## src/rtl/serial_subtractor_if.sv

```systemverilog
// serial_subtractor_if: operand/result bundle for the bit-serial subtractor.
//   start        request, accepted on an edge where ready = 1
//   num1, num2   minuend / subtrahend, N bits, sampled on the accepting edge
//   ready        high while the subtractor is idle
//   diff         (num1 - num2) mod 2^N, registered
//   borrow       1 iff num1 < num2, registered
//   valid        one-cycle completion pulse
// master: requester side; slave: the subtractor.
interface serial_subtractor_if #(
   parameter int unsigned N = 5
) ();

   logic         start;
   logic [N-1:0] num1;
   logic [N-1:0] num2;
   logic         ready;
   logic [N-1:0] diff;
   logic         borrow;
   logic         valid;

   modport master (
      output start, num1, num2,
      input  ready, diff, borrow, valid
   );

   modport slave (
      input  start, num1, num2,
      output ready, diff, borrow, valid
   );

endinterface

```

## src/rtl/serial_subtractor.sv

```systemverilog
// serial_subtractor: bit-serial N-bit unsigned subtractor, LSB first, one full-subtractor
// cell and a single borrow flop. Result appears N edges after the accepting edge.
//   clk     rising-edge clock
//   rst     asynchronous active-high reset
//   bus_io  serial_subtractor_if slave port (start/num1/num2 in, ready/diff/borrow/valid out)
// The N parameter must match the N of the connected interface instance.
module serial_subtractor #(
   parameter int unsigned N = 5
) (
   input logic                 clk,
   input logic                 rst,
   serial_subtractor_if.slave  bus_io
);

   localparam int unsigned CntW = (N > 1) ? $clog2(N) : 1;
   localparam logic [CntW-1:0] LastCnt = CntW'(N - 1);

   typedef enum logic [1:0] {
      StIdle,
      StRun,
      StDone
   } state_e;

   state_e          state_q, state_d;
   logic [N-1:0]    a_q, a_d;
   logic [N-1:0]    b_q, b_d;
   logic            br_q, br_d;
   logic [CntW-1:0] cnt_q, cnt_d;
   logic [N-1:0]    res_q, res_d;
   logic [N-1:0]    diff_q, diff_d;
   logic            borrow_q, borrow_d;

   logic            bit_d;
   logic            br_next;

   always_ff @(posedge clk or posedge rst) begin
      if (rst) begin
         state_q  <= StIdle;
         a_q      <= '0;
         b_q      <= '0;
         br_q     <= 1'b0;
         cnt_q    <= '0;
         res_q    <= '0;
         diff_q   <= '0;
         borrow_q <= 1'b0;
      end else begin
         state_q  <= state_d;
         a_q      <= a_d;
         b_q      <= b_d;
         br_q     <= br_d;
         cnt_q    <= cnt_d;
         res_q    <= res_d;
         diff_q   <= diff_d;
         borrow_q <= borrow_d;
      end
   end

   always_comb begin
      state_d  = state_q;
      a_d      = a_q;
      b_d      = b_q;
      br_d     = br_q;
      cnt_d    = cnt_q;
      res_d    = res_q;
      diff_d   = diff_q;
      borrow_d = borrow_q;

      // Full-subtractor cell on the current LSBs.
      bit_d   = a_q[0] ^ b_q[0] ^ br_q;
      br_next = (~a_q[0] & b_q[0]) | (~(a_q[0] ^ b_q[0]) & br_q);

      unique case (state_q)
         StIdle: begin
            if (bus_io.start) begin
               a_d     = bus_io.num1;
               b_d     = bus_io.num2;
               br_d    = 1'b0;
               cnt_d   = '0;
               state_d = StRun;
            end
         end
         StRun: begin
            // Bits enter at the MSB; after N shifts bit 0 has reached position 0.
            res_d = {bit_d, res_q[N-1:1]};
            a_d   = a_q >> 1;
            b_d   = b_q >> 1;
            br_d  = br_next;
            if (cnt_q == LastCnt) begin
               diff_d   = {bit_d, res_q[N-1:1]};
               borrow_d = br_next;
               state_d  = StDone;
            end else begin
               // Held at N-1 on the last bit so the counter never wraps.
               cnt_d = cnt_q + CntW'(1);
            end
         end
         StDone: begin
            state_d = StIdle;
         end
         default: begin
            state_d = StIdle;
         end
      endcase
   end

   assign bus_io.ready  = (state_q == StIdle);
   assign bus_io.valid  = (state_q == StDone);
   assign bus_io.diff   = diff_q;
   assign bus_io.borrow = borrow_q;

endmodule

```

## src/flat_wrapper.sv

```systemverilog
// flat-port wrapper written by rule: the top's interface ports become plain ports
module serial_subtractor_flat 
#(
   parameter int unsigned N = 5
)
  (clk, rst, bus_io_start, bus_io_num1, bus_io_num2, bus_io_ready, bus_io_diff, bus_io_borrow, bus_io_valid);
  serial_subtractor_if #(.N(N)) bus_io_i ();
  input logic clk;
  input logic rst;
  input wire logic [$bits(bus_io_i.start)-1:0] bus_io_start;
  input wire logic [$bits(bus_io_i.num1)-1:0] bus_io_num1;
  input wire logic [$bits(bus_io_i.num2)-1:0] bus_io_num2;
  output wire logic [$bits(bus_io_i.ready)-1:0] bus_io_ready;
  output wire logic [$bits(bus_io_i.diff)-1:0] bus_io_diff;
  output wire logic [$bits(bus_io_i.borrow)-1:0] bus_io_borrow;
  output wire logic [$bits(bus_io_i.valid)-1:0] bus_io_valid;
  assign bus_io_i.start = bus_io_start;
  assign bus_io_i.num1 = bus_io_num1;
  assign bus_io_i.num2 = bus_io_num2;
  assign bus_io_ready = bus_io_i.ready;
  assign bus_io_diff = bus_io_i.diff;
  assign bus_io_borrow = bus_io_i.borrow;
  assign bus_io_valid = bus_io_i.valid;
  serial_subtractor #(.N(N)) u_core (.clk(clk), .rst(rst), .bus_io(bus_io_i));
endmodule
```

## config.mk

```make
export PLATFORM = asap7
export DESIGN_NAME = serial_subtractor_flat
export DESIGN_NICKNAME = d
export VERILOG_FILES = /design/src/rtl/serial_subtractor_if.sv /design/src/rtl/serial_subtractor.sv /design/src/flat_wrapper.sv
export SDC_FILE = /design/constraint.sdc
export NUM_CORES = 1
export LEC_CHECK = 0
export ABC_AREA = 1
export BUFFER_PORTS_ARGS = -buffer_cell BUFx2_ASAP7_75t_R
export CAP_MARGIN = 25
export CORE_MARGIN = 1.2
export CORE_UTILIZATION = 47
export CORNER = BC
export CTS_BUF_LIST = BUFx8_ASAP7_75t_R
export CTS_CLUSTER_SIZE = 28
export DETAILED_ROUTE_END_ITERATION = 8
export GPL_TIMING_DRIVEN = 1
export PLACE_DENSITY = 0.69
export SLEW_MARGIN = 5
export SYNTH_ARGS = -nofsm -noshare
export SYNTH_HDL_FRONTEND = slang
export SYNTH_SLANG_ARGS = --single-unit
```

## constraint.sdc

```tcl
# times in ps, capacitances in fF
create_clock -name clk -period 240 [get_ports clk]
set_input_delay 24 -clock clk [delete_from_list [all_inputs] [get_ports clk]]
set_output_delay 24 -clock clk [all_outputs]
set_load 2 [all_outputs]
```

==> flow_summary.ini, run 1 <==
[synth]
syn_area_um2 = 21.1
ys_ff_latch = 26
yosysSeqAreaShare_pct = 46.8
syn-instance-count = 145
syn_area_per_cell_um2 = 0.145
synth_ff_type = DFFASRHQNx1
async_flop_share_pct = 100
synth_warnings = 1
synth_cell_types = 23

[setup_path]
path_delay_family = simple AND/OR/NAND/NOR gates
critical_path.max_fanout = 15
worst_r2r_path_depth = 4
start_kind = flip-flop
crit_buf_inv = 1
cp_num_cells = 4
worst_path_max_delay_cell = DFFASRHQNx1
cp.required_ps = 262
cp_common_cell = NAND2x1
critPathCaptureType = flip-flop
cp_slowest_stage_delay_ps = 51
worst_ep_arrival_time_ps = 203
rrSetupSlack_ps = 60
cp_cell_sequence = INVx1 > NAND2x1 > OR3x1 > NAND2x1
critical_path_class = flip-flop to flip-flop

[drt]
drtAntennaViolNets = 0
wire_per_inst_um = 1.36
post_drt_via_cell_ratio = 5.42
dr_total_vias = 1284
dr.pass1.iters = 3
routed_wl_um = 322
drtIter0Drc = 48
drc = 0

[placed_design]
port_buffers = 20
hpwl_um = 246
place_ws_ps = 63.4
gp_congestion = 0.486

[cts]
clk_latency_ps = 35
cts_buffers = 3
cts.path.max_buffers = 2
cts_resized = 0
cts_tree = built
htree_levels = 1
cts_root_buf = BUFx8
ctsHoldBuffers = 0
clk_pin_slew_ps = 14
clock_sinks = 26
post-cts-setup-buffers = 0

[timing]
holdWs_ps = 0.284
max_freq_mhz = 5550
report.final.hold_viol_count = 0
fin_tns_setup_ps = 0
worst_pin_slew_ps = 162
period_share_pct = 75.1
layout_setup_ws_ps = 59.8
setup_viol = 0
rsz0062_at_grt = false
skew_ps = 1.23
slew_headroom_pct = 49.4
slew_viol_final = 0
finalCriticalPeriod_ps = 180

[global_routing]
grt_pass1_wl_um = 571
grt_overflow = 0
grt_max_degree = 27
track_usage_pct = 5.46
grt_pass1_vias = 1264

[die]
die_x_um = 9.09
boundaryPins = 21
rows = 24
die_h_um = 9.09
die_area_um2 = 82.7
start_util_pct = 48.9
design.core.area_um2 = 43.0

[layout]
drive_gt1_share_pct = 16.9
fin_util_pct = 58.0
register_area_um2 = 9.86
nets = 204
diodes = 0
final_cell_mix = INVx1 (30), OAI21x1 (26), DFFASRHQNx1 (26), TIEHIx1 (26), BUFx2 (20)
multi_input_area_um2 = 8.79
syn_to_final_growth_pct = 18.5
nFillCells = 245
final_common_cell = INVx1

[pwr]
clkPwrFrac_pct = 12.9
leakagePower_nw = 10.5
p_int_mw = 0.541
peakVddDrop_mv = 6.84
power_density_nw_per_um2 = 39500
switchingPower_mw = 0.445
power_frac_seq_pct = 34.1
pwr-share-comb_pct = 53.0
switching_share_pct = 45.2
total_power_mw = 0.986

[worst_hold_path]
hp-class = input pin to flip-flop
holdPathStages = 2

[outcome]
status = finished, final reports clean

[flow_run]
cap_violations = 0
## path summary, 6_finish.rpt
kind | startpoint | to
worst max-delay path | u_core.state_q[0]$_DFFE_PP0P_ | u_core.cnt_q[1]$_DFFE_PP0P_
worst min-delay path | bus_io_num1[4] | u_core.a_q[4]$_DFFE_PP0P_
worst max register to register | u_core.state_q[0]$_DFFE_PP0P_ | u_core.cnt_q[1]$_DFFE_PP0P_
worst min register to register | u_core.bus_io.borrow$_DFFE_PP0P_ | u_core.bus_io.borrow$_DFFE_PP0P_
max in group asynchronous | rst | u_core.cnt_q[1]$_DFFE_PP0P_
min in group asynchronous | rst | u_core.b_q[3]$_DFFE_PP0P_
## sequential cells by signal (all words and copies together) (netlist names)
register,count
u_core.a_q,5
u_core.b_q,5
u_core.bus_io.diff,5
u_core.res_q,4
u_core.cnt_q,3
u_core.state_q,2
u_core.br_q,1
u_core.bus_io.borrow,1
## power by group through the flow
stage	clock (mW)	sequential [mW]	combinational (mW)
after global routing	0.133	0.341	0.556
after CTS	0.130	0.337	0.526
after global placement	0	0.339	0.519
final	0.128	0.336	0.523
after floorplan	0	0.324	0.509
after detailed placement	0	0.340	0.525
## metrics by stage
stage / cells / cell area [um^2]
after CTS: 237 / 24.9
after floorplan: 170 / 22.1
after global placement: 233 / 24.2
after detailed placement: 233 / 24.2
final: 237 / 24.9
after global routing: 237 / 24.9
## metal layers
metal  global-route usage, %  up-vias  wire, um
M2                      11.7      729       126
M4                      2.00       13        24
M5                      1.77        0        10
M7                         0        -         0
M1                         -      502         -
M6                         0        0         0
M3                      11.1       40       161
## logic make-up (layout without fill, tap and decap cells)
kind of cell | count (synthesis) | in the layout | synth area share (%)
adder cells (fa/ha/maj) | 1 | 1 | 0.970
other | 1 | 26 | 0.208
AND/OR/NAND/NOR | 45 | 45 | 22.3
AO/OA/AOI/OAI | 34 | 34 | 18.5
buffers and inverters | 38 | 57 | 11.2
flip-flops | 26 | 26 | 46.8
## synth_stat cells (2+ instances only)
library cell  number  share of area (%)
INVx1             30                6.2
DFFASRHQNx1       26                 47
OAI21x1           26                 14
NOR2x1            18                7.5
NAND2x1           12                5.0
NAND3x1            7                5.3
AO21x1             4                1.7
AO22x1             3                1.9
BUFx6f             3                2.1
AND2x2             2               0.83
BUFx3              2               0.83
## cell type report
type	count	share of cell area [%]
Timing Repair Buffer	22	6.78
Multi-Input combinational cell	80	35.2
Inverter	31	5.49
Sequential cell	26	39.5
Tap cell	48	5.61
Tie cell	26	4.56
Clock buffer	4	2.81
(Power assumes the default switching activity.)
==> run 2: changes to the inputs <==
--- a/config.mk
+++ b/config.mk
@@ -15,7 +15,7 @@
 export CTS_CLUSTER_SIZE = 28
 export DETAILED_ROUTE_END_ITERATION = 8
 export GPL_TIMING_DRIVEN = 1
-export PLACE_DENSITY = 0.69
+export PLACE_DENSITY = 0.71
 export SLEW_MARGIN = 5
 export SYNTH_ARGS = -nofsm -noshare
 export SYNTH_HDL_FRONTEND = slang
==> constraint.sdc (replaced) <==
# times in ps, capacitances in fF
create_clock -name clk -period 160 [get_ports clk]
set_input_delay 16 -clock clk [delete_from_list [all_inputs] [get_ports clk]]
set_output_delay 16 -clock clk [all_outputs]
set_load 2 [all_outputs]
==> run 2 against run 1 <==
Against the previous run: register-to-register slack worse by 53 ps; clock power increased by 23%; first-iteration DRC count shrank 44%; combinational power increased by 61%; non-clock buffer count grew 19; cell count increased by 7.6%; total power up 51%; largest power group unchanged.
==> flow_summary.ini, run 2 (synthesis gave the netlist of run 1 again) <==
[setup_path]
start_kind = flip-flop
worst_r2r_path_depth = 5
worst_path_max_delay_cell = DFFASRHQNx1
cp.required_ps = 144
critical_path_class = flip-flop to output port
critical_path.max_fanout = 4
cp_slowest_stage_delay_ps = 52
path_delay_family = flip-flops
worst_ep_arrival_time_ps = 138
rrSetupSlack_ps = 7
reg2reg_from = u_core.state_q[0]$_DFFE_PP0P_
crit_buf_inv = 2
cp_cell_sequence = BUFx3 > AND2x2 > BUFx2
timing.rr.end = u_core.a_q[0]$_DFFE_PP0P_
critPathCaptureType = output port

[cts]
cts_root_buf = BUFx8
clk_pin_slew_ps = 13
cts.path.max_buffers = 2
htree_levels = 1
cts_buffers = 3
clk_latency_ps = 35
clock_sinks = 26
cts_tree = built

[pwr]
pwr-share-comb_pct = 56.5
switching_share_pct = 44.9
clkPwrFrac_pct = 10.5
power_frac_seq_pct = 33.0
peakVddDrop_mv = 11.2
switchingPower_mw = 0.670
p_int_mw = 0.822
leakagePower_nw = 11.4
power_density_nw_per_um2 = 56900

[placed_design]
place_ws_ps = 8.51
port_buffers = 20
gp_congestion = 0.473
dp.cells = 241
hpwl_um = 250

[layout]
syn_to_final_growth_pct = 24.6
multi_input_area_um2 = 8.79
nFillCells = 223
fin_util_pct = 60.9
drive_gt1_share_pct = 24.2
final_cell_mix = INVx1 (30), BUFx2 (30), OAI21x1 (26), DFFASRHQNx1 (26), TIEHIx1 (26)
nets = 223
instances_no_fill = 255
diodes = 0
register_area_um2 = 9.86

[global_routing]
grt_pass1_wl_um = 546
grt_max_degree = 27
grt_pass1_vias = 1306
grt_overflow = 0
track_usage_pct = 5.19

[timing]
finalCriticalPeriod_ps = 154
max_freq_mhz = 6500
layout_setup_ws_ps = 6.09
slew_headroom_pct = 81.3
setup_viol = 0
rsz0062_at_grt = false
report.final.hold_viol_count = 0
skew_ps = 1.48
period_share_pct = 96.2
slew_viol_final = 0
fin_tns_setup_ps = 0
holdWs_ps = 1.66
worst_pin_slew_ps = 59.9

[drt]
routed_wl_um = 312
post_drt_via_cell_ratio = 5.23
drtIter0Drc = 27
drc = 0
dr_wl_m3_um = 154
route.m4.wl_um = 26
dr_total_vias = 1333
dr.pass1.iters = 3
drtAntennaViolNets = 0
wl_m2_um = 120
wire_per_inst_um = 1.22

[outcome]
status = finished, final reports clean

[die]
boundaryPins = 21
die_area_um2 = 82.7
start_util_pct = 48.9
rows = 24
die_h_um = 9.09
die_x_um = 9.09
design.core.area_um2 = 43.0

[worst_hold_path]
hp-class = input pin to async pin

[flow_run]
cap_violations = 0
run 2: layout make-up:
cell class / instances / share of cell area, %
clock buffers: 3 / 2.00
repair buffers: 41 / 12.0
well taps: 48 / 5.34
inverters: 31 / 5.23
tie cells: 26 / 4.34
flip-flops and latches: 26 / 37.6
multi-input cells: 80 / 33.5
run 2: worst max path at each step:
| stage | from | end | slack [ps] | cells past startpoint |
|---|---|---|---|---|
| 3_3_place_gp | u_core.state_q[0]$_DFFE_PP0P_ | u_core.a_q[1]$_DFFE_PP0P_ | 10 | 5 |
| 6_report | u_core.state_q[1]$_DFFE_PP0P_ | bus_io_ready | 6 | 3 |
| 5_1_grt | u_core.state_q[0]$_DFFE_PP0P_ | u_core.a_q[1]$_DFFE_PP0P_ | 1 | 5 |
| 4_1_cts | u_core.state_q[1]$_DFFE_PP0P_ | bus_io_ready | 2 | 3 |
| 2_1_floorplan | u_core.cnt_q[1]$_DFFE_PP0P_ | u_core.bus_io.borrow$_DFFE_PP0P_ | 6 | 5 |
| 3_5_place_dp | u_core.state_q[0]$_DFFE_PP0P_ | u_core.a_q[1]$_DFFE_PP0P_ | 9 | 5 |
run 2: per-layer routing:
layer / share of wire (%) / global-route usage (%) / up-vias
M7: 0 / 0 / -
M6: 0 / 0 / 0
M5: 3.2 / 1.55 / 0
M4: 8.3 / 2.00 / 10
M3: 49 / 10.5 / 56
M2: 38 / 11.1 / 728
M1: - / - / 539
run 2: tightest hold or removal path, stage by stage:
cell   delay, ps
BUFx2         10
INVx1          5
BUFx3         28
run 2: what timing repair did:
action	CTS	global route
setup buffers	0	1
hold endpoints to repair	10	0
gates resized for setup	0	0
setup endpoints to repair	0	1
hold buffers	10	0
run 2: power by group through the flow:
stage,Combinational (mW),Sequential [mW],Clock [mW]
after floorplan,0.763,0.485,0
after global placement,0.826,0.498,0
after detailed placement,0.837,0.500,0
after CTS,0.844,0.495,0.159
after global routing,0.889,0.499,0.167
final,0.843,0.493,0.157
run 2: metrics by stage:
stage          instance area, um^2  power, mW
2_1_floorplan                 22.1       1.25
3_3_place_gp                  24.9       1.32
3_5_place_dp                  24.9       1.34
4_1_cts                       26.1       1.50
5_1_grt                       26.2       1.55
6_report                      26.2       1.49
==> run 3: changes to the inputs <==
--- a/config.mk
+++ b/config.mk
@@ -15,6 +15,7 @@
 export CTS_CLUSTER_SIZE = 28
 export DETAILED_ROUTE_END_ITERATION = 8
 export GPL_TIMING_DRIVEN = 1
+export HOLD_SLACK_MARGIN = 6.0
 export PLACE_DENSITY = 0.71
 export SLEW_MARGIN = 5
 export SYNTH_ARGS = -nofsm -noshare
==> run 3 against run 2 <==
Against the previous run: sequential cell count unchanged; final area increased by 1.7%; worst hold slack better by 4.1 ps; register-to-register slack about the same; largest power group unchanged; first-iteration DRC count increased by 33%; utilization rose by 1.0 points; largest cell class unchanged; critical path type unchanged; sequential power hardly changed.
==> flow_summary.ini, run 3 (synthesis gave the netlist of run 1 again) <==
[setup_path]
critical_path.max_fanout = 4
endpoint = bus_io_ready
critPathCaptureType = output port
worst_r2r_path_depth = 5
reg2reg_from = u_core.state_q[0]$_DFFE_PP0P_
critical_path_class = flip-flop to output port
cp.required_ps = 144
rrSetupSlack_ps = 7
critPathLaunch = u_core.state_q[1]$_DFFE_PP0P_
worst_ep_arrival_time_ps = 138
start_kind = flip-flop
timing.rr.end = u_core.a_q[0]$_DFFE_PP0P_

[die]
die_area_um2 = 82.7
rows = 24
start_util_pct = 48.9
boundaryPins = 21
die_x_um = 9.09
design.core.area_um2 = 43.0
die_h_um = 9.09

[layout]
final_common_cell = BUFx2
drive_gt1_share_pct = 26.3
syn_to_final_growth_pct = 26.7
nets = 229
final_cell_mix = BUFx2 (36), INVx1 (30), OAI21x1 (26), DFFASRHQNx1 (26), TIEHIx1 (26)
diodes = 0

[cts]
clk_latency_ps = 35
cts_buffers = 3
clock_sinks = 26
cts.path.max_buffers = 2
clk_pin_slew_ps = 13
htree_levels = 1
cts_tree = built
cts_root_buf = BUFx8

[drt]
dr_total_vias = 1356
dr_wl_m3_um = 154
dr.pass1.iters = 3
post_drt_via_cell_ratio = 5.20
drtAntennaViolNets = 0
wl_m2_um = 119
routed_wl_um = 311
route.m4.wl_um = 26
wire_per_inst_um = 1.19
drtIter0Drc = 36
drc = 0

[timing]
setup_viol = 0
slew_viol_final = 0
skew_ps = 1.45
max_freq_mhz = 6500
finalCriticalPeriod_ps = 154
rsz0062_at_grt = false
slew_headroom_pct = 81.3
fin_tns_setup_ps = 0
worst_pin_slew_ps = 60.0
report.final.hold_viol_count = 0
period_share_pct = 96.1

[flow_run]
cap_violations = 0

[placed_design]
port_buffers = 20
gp_congestion = 0.473
hpwl_um = 250

[worst_hold_path]
hp-class = input pin to flip-flop

[pwr]
power_density_nw_per_um2 = 56100
peakVddDrop_mv = 11.2
total_power_mw = 1.50
leakagePower_nw = 11.7

[outcome]
status = finished, final reports clean

[global_routing]
grt_max_degree = 27
grt_pass1_wl_um = 554
grt_pass1_vias = 1339
track_usage_pct = 5.24
grt_overflow = 0
run 3: changes by cell type in the layout (fill, tap and decap cells not counted):
cell / change
BUFx2: +6
run 3: layout make-up:
cell class	instances	area, um^2
Tap cell	48	1.40
Multi-Input combinational cell	80	8.79
Fill cell	220	16.4
Tie cell	26	1.14
Clock buffer	3	0.525
Sequential cell	26	9.86
Inverter	31	1.37
Timing Repair Buffer	47	3.59
run 3: worst min path at each step:
stage | start | to | slack [ps] | cells past startpoint
final | bus_io_num2[1] | u_core.b_q[1]$_DFFE_PP0P_ | 6 | 4
after global routing | bus_io_num2[1] | u_core.b_q[1]$_DFFE_PP0P_ | 6 | 4
after CTS | bus_io_num2[1] | u_core.b_q[1]$_DFFE_PP0P_ | 6 | 4
after detailed placement | bus_io_num1[4] | u_core.a_q[4]$_DFFE_PP0P_ | 30 | 2
after global placement | bus_io_num1[4] | u_core.a_q[4]$_DFFE_PP0P_ | 30 | 2
after floorplan | bus_io_num1[4] | u_core.a_q[4]$_DFFE_PP0P_ | 18 | 1
run 3: layer usage:
layer  GRT usage (%)  part of all wire [%]
M2              11.2                    38
M3              10.7                    50
M4              2.00                   8.4
M5              1.55                   3.2
M6                 0                     0
M7                 0                     0
run 3: power by group:
| group | internal, mW | switching [mW] | total [mW] | leakage, nW |
|---|---|---|---|---|
| combinational | 0.331 | 0.515 | 0.846 | 8.27 |
| clock | 0.0856 | 0.0715 | 0.157 | 0.457 |
| sequential | 0.408 | 0.0842 | 0.492 | 2.95 |
| total | 0.825 | 0.670 | 1.50 | 11.7 |
run 3: stage by stage:
| step | hold WS [ps] | instances | cell area, um^2 | util [%] | worst slack [ps] |
|---|---|---|---|---|---|
| floorplan | 17.9 | 170 | 22.1 | - | 6.20 |
| global placement | 29.6 | 241 | 24.9 | 57.8 | 10.4 |
| detailed placement | 30.3 | 241 | 24.9 | 57.8 | 8.51 |
| CTS | 6.18 | 260 | 26.6 | 61.8 | 1.95 |
| global route | 6.17 | 261 | 26.7 | 62.0 | 1.28 |
| finish | 5.72 | 261 | 26.7 | 62.0 | 6.18 |
run 3: timing repair:
action                                 in CTS  in global routing
setup endpoints to repair                   0                  1
setup buffers                               0                  1
endpoints found under the hold margin      36                  0
hold buffers                               16                  0
resized for setup                           0                  0
run 3: worst max-delay path, cell delays in order, from the launching register on:
cell	delay (ps)
DFFASRHQNx1	52
BUFx3	21
AND2x2	15
BUFx2	15
